$ cat src/rtl/seq_div_block.sv
// seq_div_block: multi-cycle 8-bit unsigned divide/modulo port on the OISC
// transport bus. A move into ADDR starts a restoring division of the
// accumulator by the moved value; quotient, remainder and status are read
// back through ADDR, ADDRI and ADDRS.
// Optional feature macro: SEQ_DIV_STALL_EN (stall the PC while a result read
// is pending on a busy divider). Default build ties stall to 0.
module seq_div_block #(
  parameter int                ADDR_W = 8,
  parameter logic [ADDR_W-1:0] ADDR   = 8'h00,
  parameter logic [ADDR_W-1:0] ADDRI  = 8'h01,
  parameter logic [ADDR_W-1:0] ADDRS  = 8'h02
) (
  input  logic              clk,
  input  logic              rst,
  input  logic [7:0]        acc,
  input  logic              bus_we,
  input  logic [ADDR_W-1:0] bus_dst,
  input  logic [ADDR_W-1:0] bus_src,
  input  logic [7:0]        bus_wdata,
  output logic [7:0]        bus_rdata,
  output logic              bus_roe,
  output logic              busy,
  output logic              stall
);

  typedef enum logic [0:0] {
    ST_IDLE = 1'b0,
    ST_RUN  = 1'b1
  } state_t;

  state_t      state_r;
  state_t      state_s;
  logic        busy_r;
  logic [2:0]  count_r;
  logic [7:0]  divisor_r;
  logic [7:0]  dividend_r;
  logic [7:0]  rem_work_r;
  logic [6:0]  quo_work_r;
  logic [7:0]  quotient_r;
  logic [7:0]  remainder_r;

  logic        start_s;
  logic        last_s;
  logic [8:0]  step_s;
  logic [7:0]  rem_next_s;
  logic        qbit_s;
  logic [7:0]  rdata_s;
  logic        roe_s;

  // One restoring-division step: shift in the next dividend bit and subtract
  // the divisor when it fits. When the subtraction happens the true
  // difference is below 256, so the low 8 bits are exact.
  // Returns {next partial remainder, quotient bit}.
  function automatic logic [8:0] div_step(input logic [7:0] rem,
                                          input logic       din,
                                          input logic [7:0] dsr);
    logic [8:0] trial;
    logic [7:0] diff;
    trial = {rem, din};
    diff  = trial[7:0] - dsr;
    if (trial >= {1'b0, dsr}) begin
      div_step = {diff, 1'b1};
    end else begin
      div_step = {trial[7:0], 1'b0};
    end
  endfunction

  assign start_s    = bus_we && (bus_dst == ADDR);
  assign last_s     = (state_r == ST_RUN) && (count_r == 3'd7);
  assign step_s     = div_step(rem_work_r, dividend_r[7], divisor_r);
  assign rem_next_s = step_s[8:1];
  assign qbit_s     = step_s[0];

  // Next-state logic: a start always (re)enters RUN, the 8th step returns to IDLE.
  always_comb begin
    state_s = state_r;
    case (state_r)
      ST_IDLE: begin
        if (start_s) begin
          state_s = ST_RUN;
        end else begin
          state_s = ST_IDLE;
        end
      end
      ST_RUN: begin
        if (start_s) begin
          state_s = ST_RUN;
        end else if (count_r == 3'd7) begin
          state_s = ST_IDLE;
        end else begin
          state_s = ST_RUN;
        end
      end
      default: begin
        state_s = ST_IDLE;
      end
    endcase
  end

  // State register and registered busy flag.
  always_ff @(posedge clk or posedge rst) begin
    if (rst) begin
      state_r <= ST_IDLE;
      busy_r  <= 1'b0;
    end else begin
      state_r <= state_s;
      busy_r  <= (state_s == ST_RUN);
    end
  end

  // Datapath: operand capture on start, one dividend bit per RUN edge, and
  // publication of the result only on the final step so that partial values
  // never reach the readable registers. A start on the final edge still
  // publishes the completing result.
  always_ff @(posedge clk or posedge rst) begin
    if (rst) begin
      count_r     <= 3'd0;
      divisor_r   <= 8'h00;
      dividend_r  <= 8'h00;
      rem_work_r  <= 8'h00;
      quo_work_r  <= 7'h00;
      quotient_r  <= 8'h00;
      remainder_r <= 8'h00;
    end else begin
      if (start_s) begin
        divisor_r  <= bus_wdata;
        dividend_r <= acc;
        rem_work_r <= 8'h00;
        quo_work_r <= 7'h00;
        count_r    <= 3'd0;
      end else if (state_r == ST_RUN) begin
        dividend_r <= {dividend_r[6:0], 1'b0};
        rem_work_r <= rem_next_s;
        quo_work_r <= {quo_work_r[5:0], qbit_s};
        count_r    <= count_r + 3'd1;
      end else begin
        count_r    <= count_r;
      end
      if (last_s) begin
        quotient_r  <= {quo_work_r, qbit_s};
        remainder_r <= rem_next_s;
      end else begin
        quotient_r  <= quotient_r;
        remainder_r <= remainder_r;
      end
    end
  end

  // Zero-latency read mux from registered results and status.
  always_comb begin
    rdata_s = 8'h00;
    roe_s   = 1'b0;
    if (bus_src == ADDR) begin
      rdata_s = quotient_r;
      roe_s   = 1'b1;
    end else if (bus_src == ADDRI) begin
      rdata_s = remainder_r;
      roe_s   = 1'b1;
    end else if (bus_src == ADDRS) begin
      rdata_s = {7'd0, busy_r};
      roe_s   = 1'b1;
    end else begin
      rdata_s = 8'h00;
      roe_s   = 1'b0;
    end
  end

  assign bus_rdata = rdata_s;
  assign bus_roe   = roe_s;
  assign busy      = busy_r;

`ifdef SEQ_DIV_STALL_EN
  // Hold the PC while a quotient/remainder read targets an unfinished result;
  // status reads never stall.
  assign stall = busy_r & ((bus_src == ADDR) | (bus_src == ADDRI));
`else
  assign stall = 1'b0;
`endif

endmodule

$ cat config.mk
export PLATFORM = ihp-sg13g2
export DESIGN_NAME = seq_div_block
export DESIGN_NICKNAME = d
export VERILOG_FILES = /design/src/rtl/seq_div_block.sv
export SDC_FILE = /design/constraint.sdc
export NUM_CORES = 1
export LEC_CHECK = 0
export ABC_AREA = 1
export BUFFER_PORTS_ARGS = -buffer_cell sg13g2_buf_2
export CAP_MARGIN = 15
export CORE_MARGIN = 20
export CORE_UTILIZATION = 60
export DETAILED_ROUTE_END_ITERATION = 7
export GPL_TIMING_DRIVEN = 1
export PLACE_DENSITY = 0.95
export REMOVE_ABC_BUFFERS = 1
export SLEW_MARGIN = 20
export SYNTH_ARGS = -nofsm -noshare
export SYNTH_HDL_FRONTEND = slang
export SYNTH_SLANG_ARGS = --single-unit
$ cat constraint.sdc
create_clock -name clk -period 2.2 [get_ports clk]
set_input_delay 0.22 -clock clk [delete_from_list [all_inputs] [get_ports clk]]
set_output_delay 0.22 -clock clk [all_outputs]
set_load 0.01 [all_outputs]
# After elaboration in Yosys (flattened, before gate mapping)
# Index checks and enable logic that the tools add are counted.
[word_totals] elab_cells=39 regBits=51 input_bits=35 out_inout_bits=11
[op_classes] addsub=2 bitwise_logic=1 magnitude_cmp=1 eq_ne=3 n_mux=19 n_reduce_logical=5
[op_table] op="8-bit two-way mux" count=6
[op_table] op="8-bit logical NOT" count=2
[op_table] op="7-bit two-way mux" count=2
[op_table] op="9-bit by 8-bit greater-or-equal comparator with 1-bit output" count=1
[op_table] op="9-bit two-way mux" count=1
[op_table] op="8-bit by 1-bit == test with 1-bit output (second input constant)" count=1
[op_table] op="8-bit by 2-bit == test with 1-bit output (second input constant)" count=1
[op_table] op="8-bit subtractor" count=1
[op_table] op="1-bit two-way mux" count=7
[op_table] op="3-bit two-way mux" count=2
[op_table] op="3-bit by 1-bit adder with 3-bit output (second input constant)" count=1
[op_table] op="3-bit == test (second input constant)" count=1
[op_table] op="1-bit logical AND" count=2
[op_table] op="1-bit one-hot mux with 2 select lines" count=1
[op_table] op="2-bit nonzero test" count=1
[op_table] op="1-bit inverter" count=1

# Longest topological paths before layout
# Gate-level depths: netlist of run 1.
[depth] word_depth=4 depth_mapped=17 mapped_depth_nobuf=17

# Worst setup path after synthesis of run 1
# Ideal clock, no wire load.
[synth_timing] path_type="register to register" start="register divisor_r[0]" end="register rem_work_r[6]" setup_ns=0.131 required_ns=2.069 synth_period_minus_slack_ns=1.329 stages_incl_launch_ff=18 n_path_buf=0 path_slack_ns=0.871 t_arrival_ns=1.198 cell_sequence="dfrbpq_1 inv_2 nor2_2 o21ai_1 nand2_1 nand2_2 nand2_2 nand2_2 nand2_2 nand2_2 nand2_2 nand3_1 nand3_1 nand2_2 inv_4 nand2_2 nand3_1 o21ai_1"
[synth_between] elab_chain_len=4 elab_cells_between_ends=5 cone_classes="add/sub: 1; order compare: 1; mux: 3"
[synth_rtl] element="start: declaration" line_no="35" source="logic [7:0] divisor_r;"
[synth_rtl] element="start signal: assignment" line_no="126" source="divisor_r <= bus_wdata;"
[synth_rtl] element="8-bit subtractor or 9-bit by 8-bit greater-or-equal comparator with 1-bit output (tied branches)" line_no="60, 61"
[synth_rtl] element="9-bit two-way mux *" line_no="61" source="if (trial >= {1'b0, dsr}) begin"
[synth_rtl] element="8-bit two-way mux *" line_no="131" source="end else if (state_r == ST_RUN) begin"
[synth_rtl] element="8-bit two-way mux *" line_no="125" source="if (start_s) begin"
[synth_rtl] element="end signal: assignment" line_no="133" source="rem_work_r <= rem_next_s;"
[synth_rtl] element="end: declaration" line_no="37" source="logic [7:0] rem_work_r;"
# Mark *: on every way between the ends. The rest lies on a longest branch, timed or not. The select of a mux whose other input is x is not followed.
# A chain may end at the register's enable or synchronous reset.

# Worst setup path in the final report of run 1
[layout_timing] start="register rem_work_r[0]" end="register remainder_r[6]"
[layout_between] elab_chain_len=2 elab_cells_between_ends=3 cone_classes="add/sub: 1; order compare: 1; mux: 1"
[layout_rtl] element="8-bit subtractor or 9-bit by 8-bit greater-or-equal comparator with 1-bit output (tied branches)" line_no="60, 61"
[layout_rtl] element="9-bit two-way mux *" line_no="61"
[layout_rtl] element="end signal: assignment" line_no="141" source="remainder_r <= rem_next_s;"
[layout_rtl] element="end signal: assignment" line_no="144" source="remainder_r <= remainder_r;"
[layout_rtl] element="end: declaration" line_no="40" source="logic [7:0] remainder_r;"
# Mark *: on every way between the ends. The rest lies on a longest branch, timed or not.

==> run summary, run 1 <==
Status - complete, no violations
Die ar. - 16300 sq um
Vias in the first global route - 2111
Max Cap Viol - 0
Total length of routed wires - 8.13 mm
Cell variety after synth - 25
Setup CP Type - reg -> reg
Share of cells above drive strength 1 - 18.4%
CTS sink cnt - 51
Nets - 412
Post-synthesis cell area - 4630 sq um
Max-Slew Margin vs Limit - 88.1%
Critical path depth in cells - 17
DP Wirelength - 6.52 mm
Lkg Pwr - 153 nW
Gr ovfl total - 0
GRT Total Usage - 7.06%
Largest net degree at the start of global routing - 9
Clk root buf - buf_4
Largest area contributor in the netlist - dfrbpq_1
Initial antenna violation count - 0
First-pass GRT wire length - 12.8 mm
Vert. Die Dim - 128 um
# H-tree levels - 3
Fin. max-slew vios - 0
Critical Path RT - 2.31 ns
Crit path time final - 1.72 ns
R2r startpoint - rem_work_r[0]
Top cells by area, synth - dfrbpq_1, nand2_1, o21ai_1
Worst R2R Setup Slack - 0.48 ns
Drt wl/cell - 21.4 um
Worst hold-check path type - in -> reg
IO Pins - 46
Max-fanout violation count - 0
Row cnt - 22
Number of diodes - 0
Post-cts resize count - 0
Ys Warns - 1
CP endpoint - remainder_r[6]
Hold Vio Cnt, Final - 0
Fillers - 331
Critical Path Most Common Cell - nand2_2
Max incr delay on CP - 0.22 ns
XOR/XNOR share of the synthesized area - 3.14%
Post-synthesis compound-gate area fraction - 10.3%
Highest clock rate - 583 MHz
Port Buffer Count - 44
Drc violations - 0
CP endpoint kind - register
Worst Max-Slew Pin Slew - 0.297 ns
Pwr Density - 511 nW/um^2
Clock skew - 0.00882 ns
Unrepaired setup endpoints after global routing - false
Tap cells - 0
Pre-CTS WS - 0.526 ns
CTS clk-pin slew, worst paths - 0.05 ns
Core Area - 7260 sq um
Final setup fails - 0
Vias - 2137
Syn Area/Cell - 15.1 sq um
Initial Utilization - 63.7%
Slowest CP cell - dfrbpq_1
P&R area growth vs syn - 14.5%
Setup TNS - 0 ns
Multiplexer area fraction after synthesis - 0.784%
Worst Setup Slack, final - 0.484 ns
Simple-Gate Fraction of Synth Area - 25.4%
Drt initial violations - 97
GP Congestion - 0.501
Clock latency on the worst-skew pair - 0.24 ns
# hold bufs at CTS - 0
Reg2reg path depth - 17
Critical path startpoint category - register
CP arrival - 1.82 ns
Cell family with most CP delay - simple AND/OR/NAND/NOR gates
Synth Instances - 306
CTS tree - built
Die width - 128 um
Yosys top cell area share - 54.0%
Register area share after synthesis - 54.0%
#FFs+latches synth - 51
Crit path cell chain - nor2_1, o21ai_1, nand2_1, nand2_2, nand2_2, nand2_2, nand2_2, nand2_2, nand2_2, nand3_1, nand3_1, nand2_2, buf_1, inv_4, nand2_2, nand3_1, o21ai_1
Most frequent cells in the layout - nand2_1, dfrbpq_1, inv_1, buf_2, o21ai_1
CTS buffer count - 9
Worst-path maximum fanout - 8
ANT nets after route - 0
Drt pass-1 iters - 4
Critical path buffers and inverters - 2
Clock buffer depth - 2
Crit share post-route - 78.0%
Via density - 5.62
Max IR drop VDD - 6520 uV
Commonest non-fill, non-tap cell in the layout - nand2_1
Largest family of logic cells by synthesized area - simple AND/OR/NAND/NOR gates
CP Launch Point - rem_work_r[0]
Reg-to-Reg End - remainder_r[6]
Post CTS Setup Buffer Count - 0
[cell usage after synthesis (all sizes together)]
| cell | instances |
|---|---|
| o21ai | 41 |
| and3 | 1 |
| nand3 | 19 |
| nor4 | 2 |
| nand2 | 85 |
| a22oi | 6 |
| tielo | 1 |
| or2 | 1 |
| nor2b | 2 |
| dfrbpq | 51 |
| nand2b | 10 |
| mux2 | 2 |
| nor3 | 5 |
| xnor2 | 10 |
| a21o | 1 |
| a21oi | 3 |
| nor2 | 16 |
| inv | 42 |
| buf | 7 |
| nand3b | 1 |
[through the flow]
stage / hold slack, ns / area, sq um / power, mW / util (%) / cells
global placement: 0.277 / 5140 / 2.32 / 70.8 / 366
floorplan: 0.268 / 4580 / 2.19 / - / 299
global route: 0.129 / 5300 / 2.83 / 73.0 / 380
CTS: 0.137 / 5300 / 2.71 / 73.0 / 380
detailed placement: 0.278 / 5140 / 2.36 / 70.8 / 366
finish: 0.147 / 5300 / 2.71 / 73.0 / 380
[power breakdown]
part	switching [mW]	internal [mW]
clock network	0.196	0.157
logic	0.355	0.262
registers	0.117	1.62
[state kept, by name (all words and copies together), names as in the netlist]
| signal | count |
|---|---|
| remainder_r | 8 |
| count_r | 3 |
| divisor_r | 8 |
| rem_work_r | 8 |
| quo_work_r | 7 |
| dividend_r | 8 |
| quotient_r | 8 |
| busy | 1 |
[cell type report]
class                           instances  area [sq um]  area share, %
Multi-Input combinational cell        205          1830           34.6
Clock inverter                          5          27.2          0.513
Clock buffer                            9           131           2.46
Sequential cell                        51          2500           47.1
Timing Repair Buffer                   67           566           10.7
Tie cell                                1          7.26          0.137
Inverter                               42           238           4.48
[per-layer routing]
layer / share of wire, % / vias up / routed length (um) / track usage (%)
Metal1: - / 1157 / - / -
Metal2: 54 / 946 / 4360 / 18.8
Metal3: 44 / 34 / 3560 / 10.5
Metal4: 2.5 / 0 / 204 / 0
Metal5: 0 / - / 0 / 0
[kinds of logic (layout without fill, tap and decap cells)]
kind of cell           count (synthesis)  after routing
multiplexers                           2              2
flip-flops                            51             51
AND/OR/NAND/NOR                      142            142
XOR/XNOR                              10             10
AO/OA/AOI/OAI                         51             51
buffers and inverters                 49            123
other                                  1              1
[how the worst min path moves through the flow]
stage,from,end,slack [ns],depth (start not counted)
finish,bus_wdata[3],divisor_r[3],0.15,3
global route,bus_wdata[3],divisor_r[3],0.13,3
CTS,acc[0],dividend_r[0],0.14,3
detailed placement,quo_work_r[3],quotient_r[4],0.28,2
global placement,quo_work_r[3],quotient_r[4],0.28,2
floorplan,quo_work_r[1],quotient_r[2],0.27,2
[worst min-delay path, delay by kind of cell]
family / cells / cell delay [ns]
AND/OR/NAND/NOR: 1 / 0.04
AO/OA/AOI/OAI: 1 / 0.04
buffers and inverters: 1 / 0.06
Power figures use the tool's default switching activity.
==> inputs of run 2 (changes only) <==
- CORE_UTILIZATION: 60 -> 56
- PLACE_DENSITY: 0.95 -> 0.91
- clock period: 2.2 -> 1.6 ns (I/O delays scaled with it)
==> run summary, run 2 (synthesized netlist as in run 1, its figures left out) <==
Status - complete, no violations (unchanged)
Crit path time final - 1.53 ns (was 1.72 ns)
Internal power - 2.87 mW (was 2.04 mW)
Reg-to-Reg End - rem_work_r[0] (was remainder_r[6])
GP Congestion - 0.513 (was 0.501)
Gr ovfl total - 0 (unchanged)
Share of cells above drive strength 1 - 20.4% (was 18.4%)
P_sw - 940 uW (was 668 uW)
Clk root buf - buf_4 (unchanged)
Total length of routed wires - 8.34 mm (was 8.13 mm)
Post-placement cell count - 367 (was 366)
Die width - 131 um (was 128 um)
Metal2 Wirelength - 4.56 mm (was 4.36 mm)
# hold bufs at CTS - 0 (unchanged)
Pre-CTS WS - 0.0541 ns (was 0.526 ns)
Lkg Pwr - 185 nW (was 153 nW)
Most frequent cells in the layout - nand2_1, dfrbpq_1, buf_2 (was nand2_1, dfrbpq_1, inv_1, buf_2, o21ai_1)
Worst Max-Slew Pin Slew - 0.270 ns (was 0.297 ns)
R2r startpoint - divisor_r[0] (was rem_work_r[0])
GRT Total Usage - 6.85% (was 7.06%)
Drt wl/cell - 21.5 um (was 21.4 um)
Vert. Die Dim - 131 um (was 128 um)
Hold path depth - 3 (unchanged)
DP Wirelength - 6.65 mm (was 6.52 mm)
Commonest non-fill, non-tap cell in the layout - nand2_1 (unchanged)
Clock latency on the worst-skew pair - 0.23 ns (was 0.24 ns)
IO Pins - 46 (unchanged)
Post-Layout Cell Count - 387 (was 380)
Drc violations - 0 (unchanged)
Max-Slew Margin vs Limit - 89.2% (was 88.1%)
Clk network pwr share - 12.6% (was 13.1%)
Metal3 wire len - 3.38 mm (was 3.56 mm)
Row cnt - 23 (was 22)
Vias in the first global route - 2170 (was 2111)
Highest clock rate - 655 MHz (was 583 MHz)
Fin. max-slew vios - 0 (unchanged)
First-pass GRT wire length - 13.3 mm (was 12.8 mm)
CTS clk-pin slew, worst paths - 0.05 ns (about the same)
Max Cap Viol - 0 (unchanged)
Core Area - 7890 sq um (was 7260 sq um)
Initial Utilization - 58.7% (was 63.7%)
ANT nets after route - 0 (unchanged)
Worst hold-check path type - in -> reg (unchanged)
Unrepaired setup endpoints after global routing - true (was false)
Combinational power share - 24.6% (was 22.7%)
Routed Metal4 length - 394 um (was 204 um)
Port Buffer Count - 44 (unchanged)
Share of total power in sequential cells - 62.8% (was 64.2%)
Critical path startpoint category - register (unchanged)
Power Total - 3.81 mW (was 2.71 mW)
Switching part of the total - 24.7% (about the same)
Final setup fails - 0 (unchanged)
CP endpoint kind - register (unchanged)
CTS buffer count - 9 (unchanged)
Pwr Density - 704 nW/um^2 (was 511 nW/um^2)
Vias - 2205 (was 2137)
Die ar. - 17100 sq um (was 16300 sq um)
Max IR drop VDD - 15700 uV (was 6520 uV)
Crit share post-route - 95.4% (was 78.0%)
Clock buffer depth - 2 (unchanged)
CTS tree - built (unchanged)
P&R area growth vs syn - 16.9% (was 14.5%)
Max-fanout violation count - 0 (unchanged)
CP arrival - 1.64 ns (was 1.82 ns)
Worst R2R Setup Slack - 0.07 ns (was 0.48 ns)
Initial antenna violation count - 0 (unchanged)
CTS sink cnt - 51 (unchanged)
Number of diodes - 0 (unchanged)
Hold Vio Cnt, Final - 0 (unchanged)
Worst hold start - bus_wdata[6] (was bus_wdata[3])
Setup CP Type - reg -> reg (unchanged)
Tap cells - 0 (unchanged)
# H-tree levels - 3 (unchanged)
Drt pass-1 iters - 4 (unchanged)
Nets - 419 (was 412)
Worst-path maximum fanout - 4 (was 8)
Clock skew - 0.00433 ns (was 0.00882 ns)
Worst Setup Slack, final - 0.0733 ns (was 0.484 ns)
Drt initial violations - 158 (was 97)
Largest net degree at the start of global routing - 9 (unchanged)
Reg2reg path depth - 18 (was 17)
Via density - 5.70 (was 5.62)
Critical Path RT - 1.71 ns (was 2.31 ns)
Hold EP - divisor_r[6] (was divisor_r[3])
==> run 2: cell count changes in the layout (fill, tap and decap cells not counted), sizes merged <==
cell / delta
buf: +7
==> run 2: how the worst max path moves through the flow <==
stage | end | startpoint
after detailed placement | remainder_r[3] | divisor_r[0]
after global routing | rem_work_r[0] | divisor_r[0]
after floorplan | dividend_r[0] | bus_dst[6]
final | rem_work_r[0] | divisor_r[0]
after global placement | remainder_r[3] | divisor_r[0]
after CTS | remainder_r[3] | divisor_r[0]
==> run 2: metrics by stage <==
| step | TNS, ns | area, sq um | hold slack, ns | utilization [%] |
|---|---|---|---|---|
| final | 0 | 5410 | 0.0847 | 68.6 |
| after global routing | -0.249 | 5410 | 0.0646 | 68.6 |
| after CTS | 0 | 5320 | 0.0774 | 67.4 |
| after detailed placement | 0 | 5160 | 0.285 | 65.4 |
| after global placement | 0 | 5160 | 0.273 | 65.4 |
| after floorplan | 0 | 4580 | 0.259 | - |
==> run 2: layout make-up <==
type                       instances  area, sq um
sequential                        51         2500
fill                             386         2480
multi-input combinational        205         1840
timing repair buffer              74          660
inverter                          42          241
clock buffer                       9          131
clock inverter                     5         27.2
tie                                1         7.26
==> run 2: worst max-delay path, cell delays in order (launching register included) <==
cell and delay, ns:
dfrbpq_2 0.21, inv_4 0.03, nor2_2 0.03, o21ai_1 0.12, nand2_1 0.08, nand2_2 0.05, nand2_2 0.05, nand2_2 0.04
nand2_2 0.05, nand2_2 0.05, nand2_2 0.05, nand3_1 0.06, nand3_1 0.13, nand2_2 0.11, buf_8 0.10, nand2_1 0.05
nand2_2 0.05, nand3_1 0.10, nand2_1 0.06
==> run 2: timing repair <==
| action | 4_1_cts | 5_1_grt |
|---|---|---|
| resized for setup | 0 | 7 |
| setup buffers | 0 | 6 |
| endpoints found under the setup margin | 0 | 14 |
==> run 2: power groups by stage <==
stage	logic, mW	clock network, mW	registers, mW
6_report	0.938	0.480	2.39
5_1_grt	1.03	0.536	2.42
4_1_cts	0.861	0.492	2.39
3_5_place_dp	0.855	0	2.41
3_3_place_gp	0.811	0	2.39
2_1_floorplan	0.641	0	2.37
==> run 2: per-layer routing <==
metal	vias up	share of wire (%)	global-route usage [%]
Metal1	1178	-	-
Metal5	-	0	0
Metal2	964	55	19.3
Metal4	0	4.7	0.0545
Metal3	63	41	9.41
==> inputs of run 3 (changes only) <==
- ABC_AREA: 1 -> not set
- CORE_UTILIZATION: 56 -> 57
- PLACE_DENSITY: 0.91 -> 0.92
==> run summary, run 3 <==
Status - complete, no violations (unchanged)
Synth Instances - 315 (was 306)
Hold Vio Cnt, Final - 0 (unchanged)
Top cells by area, synth - dfrbpq_1, o21ai_1, a21oi_1 (was dfrbpq_1, nand2_1, o21ai_1)
Row cnt - 24 (was 23)
Register area share after synthesis - 49.6% (was 54.0%)
Fin. max-slew vios - 0 (unchanged)
Clk network pwr share - 17.1% (was 12.6%)
Setup CP Type - reg -> reg (unchanged)
Reg2reg path depth - 7 (was 18)
CTS tree - built (unchanged)
CTS clk-pin slew, worst paths - 0.05 ns (about the same)
Clk root buf - buf_4 (unchanged)
Worst R2R Setup Slack - 0.13 ns (was 0.07 ns)
Syn Area/Cell - 16.0 sq um (was 15.1 sq um)
Die ar. - 18000 sq um (was 17100 sq um)
Via density - 6.09 (was 5.70)
Largest area contributor in the netlist - dfrbpq_1 (unchanged)
Yosys top cell area share - 49.6% (was 54.0%)
R2r startpoint - rem_work_r[3] (was divisor_r[0])
CTS sink cnt - 51 (unchanged)
Clock skew - 0.00648 ns (was 0.00433 ns)
CTS buffer count - 9 (unchanged)
Most frequent cells in the layout - dfrbpq_1, buf_2, o21ai_1 (was nand2_1, dfrbpq_1, buf_2)
# hold bufs at CTS - 0 (unchanged)
Drc violations - 0 (unchanged)
Number of diodes - 0 (unchanged)
Cell variety after synth - 32 (was 25)
DP Wirelength - 7.16 mm (was 6.65 mm)
Share of total power in sequential cells - 69.2% (was 62.8%)
Critical Path RT - 1.70 ns (was 1.71 ns)
Post-synth top cells - dfrbpq_1, o21ai_1, a21oi_1 (was nand2_1, dfrbpq_1, o21ai_1)
Initial antenna violation count - 0 (unchanged)
Reg-to-Reg End - rem_work_r[5] (was rem_work_r[0])
Worst Max-Slew Pin Slew - 0.240 ns (was 0.270 ns)
Fillers - 422 (was 386)
First-pass GRT wire length - 14.7 mm (was 13.3 mm)
Total length of routed wires - 9.15 mm (was 8.34 mm)
CP arrival - 1.57 ns (was 1.64 ns)
Worst hold-check path type - in -> reg (unchanged)
Util after Layout - 67.0% (was 68.6%)
Crit path time final - 1.47 ns (was 1.53 ns)
Max Cap Viol - 0 (unchanged)
Pwr Density - 504 nW/um^2 (was 704 nW/um^2)
Crit path cell chain - nand2b_1, nor3_1, nor4_2, a21o_2, nor2_2, nand3_1, o21ai_1 (was inv_4, nor2_2, o21ai_1, nand2_1, nand2_2, nand2_2, nand2_2, nand2_2, nand2_2, nand2_2, nand3_1, nand3_1, nand2_2, buf_8, nand2_1, nand2_2, nand3_1, nand2_1)
Ys Warns - 1 (unchanged)
CP endpoint kind - register (unchanged)
P_sw - 559 uW (was 940 uW)
Max-Slew Margin vs Limit - 90.4% (was 89.2%)
Highest clock rate - 682 MHz (was 655 MHz)
Drt pass-1 iters - 4 (unchanged)
Switching part of the total - 19.5% (was 24.7%)
ANT nets after route - 0 (unchanged)
Vias - 2352 (was 2205)
GRT Total Usage - 7.27% (was 6.85%)
Setup TNS - 0 ns (unchanged)
#FFs+latches synth - 51 (unchanged)
Drt wl/cell - 23.7 um (was 21.5 um)
Most instantiated library cell after synthesis - dfrbpq_1 (was nand2_1)
IO Pins - 46 (unchanged)
# H-tree levels - 3 (unchanged)
Drt initial violations - 133 (was 158)
Placed cell areas - 5510 sq um (was 5160 sq um)
Lkg Pwr - 205 nW (was 185 nW)
Commonest non-fill, non-tap cell in the layout - dfrbpq_1 (was nand2_1)
Hold path depth - 3 (unchanged)
Max IR drop VDD - 5420 uV (was 15700 uV)
Slowest CP cell - dfrbpq_1 (was dfrbpq_2)
Share of cells above drive strength 1 - 17.9% (was 20.4%)
Combinational power share - 13.7% (was 24.6%)
Nets - 418 (was 419)
Crit share post-route - 91.7% (was 95.4%)
Post-synthesis cell area - 5040 sq um (was 4630 sq um)
Core Area - 8490 sq um (was 7890 sq um)
P&R area growth vs syn - 12.9% (was 16.9%)
Tap cells - 0 (unchanged)
Initial Utilization - 59.3% (was 58.7%)
Worst-path maximum fanout - 7 (was 4)
Vias in the first global route - 2404 (was 2170)
Ys flop type - dfrbpq_1 (unchanged)
Vert. Die Dim - 134 um (was 131 um)
GP Congestion - 0.565 (was 0.513)
Max-fanout violation count - 0 (unchanged)
Die width - 134 um (was 131 um)
Worst hold start - acc[7] (was bus_wdata[6])
Pre-CTS WS - 0.0518 ns (was 0.0541 ns)
Final instance area - 5690 sq um (was 5410 sq um)
Power Total - 2.87 mW (was 3.81 mW)
Port Buffer Count - 44 (unchanged)
Clock buffer depth - 2 (unchanged)
Max incr delay on CP - 0.23 ns (was 0.21 ns)
Clock latency on the worst-skew pair - 0.23 ns (about the same)
Hold EP - dividend_r[7] (was divisor_r[6])
Worst Setup Slack, final - 0.133 ns (was 0.0733 ns)
Critical path startpoint category - register (unchanged)
Gr ovfl total - 0 (unchanged)
Internal power - 2.31 mW (was 2.87 mW)
Final setup fails - 0 (unchanged)
Largest net degree at the start of global routing - 9 (unchanged)
## run 3: cell types whose count changed in the layout (fill, tap and decap cells not counted), moves of 5 or more
cell,previous run,this run
a21oi_1,3,32
and2_1,0,16
inv_1,44,15
mux2_1,2,9
nand2_1,76,28
nand2_2,9,0
nand2b_2,5,0
nand3_1,19,9
nor2_1,14,25
nor2b_1,2,15
nor3_2,0,5
o21ai_1,41,35
## run 3: area by class of cell
type                       count  area (sq um)  area share (%)
timing repair buffer          77           646            11.4
clock inverter                 5          27.2           0.478
inverter                      10          54.4           0.957
clock buffer                   9           131            2.30
sequential                    51          2500            43.9
tie                            1          7.26           0.128
multi-input combinational    233          2320            40.9
## run 3: through the flow
step                hold WS, ns  cells
floorplan                 0.256    295
global placement          0.277    371
detailed placement        0.280    371
CTS                      0.0741    385
global route             0.0596    386
finish                   0.0810    386
## run 3: logic make-up (layout without fill, tap and decap cells)
logic type                count (synthesis)  after routing  synth area share (%)
muxes                                    10             10                  3.64
other                                     1              1                 0.144
DFF                                      51             51                  49.6
AOI/OAI and AO/OA                        77             77                  14.6
xor gates and xnor gates                 13             13                  3.75
buffers and inverters                    30            101                  4.36
and+or+nand+nor                         133            133                  23.9
## run 3: timing repair
item | 4_1_cts | 5_1_grt
resized for setup | 0 | 3
setup buffers | 0 | 1
endpoints found under the setup margin | 0 | 17
## run 3: how the worst max path moves through the flow
stage | from | endpoint
floorplan | busy | remainder_r[7]
CTS | divisor_r[6] | remainder_r[4]
global route | divisor_r[1] | rem_work_r[5]
finish | rem_work_r[3] | rem_work_r[5]
global placement | divisor_r[6] | rem_work_r[6]
detailed placement | divisor_r[6] | rem_work_r[6]
## run 3: worst max-delay path, delay by kind of cell (launching register included)
kind,cells,cell delay [ns]
flops,1,0.23
compound gates,2,0.35
simple gates,5,0.77
## run 3: power by group through the flow
stage / clock network, mW / registers (mW) / logic (mW)
2_1_floorplan: 0 / 1.98 / 0.287
3_3_place_gp: 0 / 2.00 / 0.364
3_5_place_dp: 0 / 2.01 / 0.384
4_1_cts: 0.504 / 1.98 / 0.388
5_1_grt: 0.541 / 1.99 / 0.433
6_report: 0.491 / 1.98 / 0.393
## run 3: metal layers
metal | wire, um | share of wire [%] | up-vias | track usage (%)
Metal5 | 0 | 0 | - | 0
Metal1 | - | - | 1251 | -
Metal4 | 345 | 3.8 | 0 | 0.241
Metal2 | 4910 | 54 | 1041 | 18.8
Metal3 | 3890 | 43 | 60 | 11.1
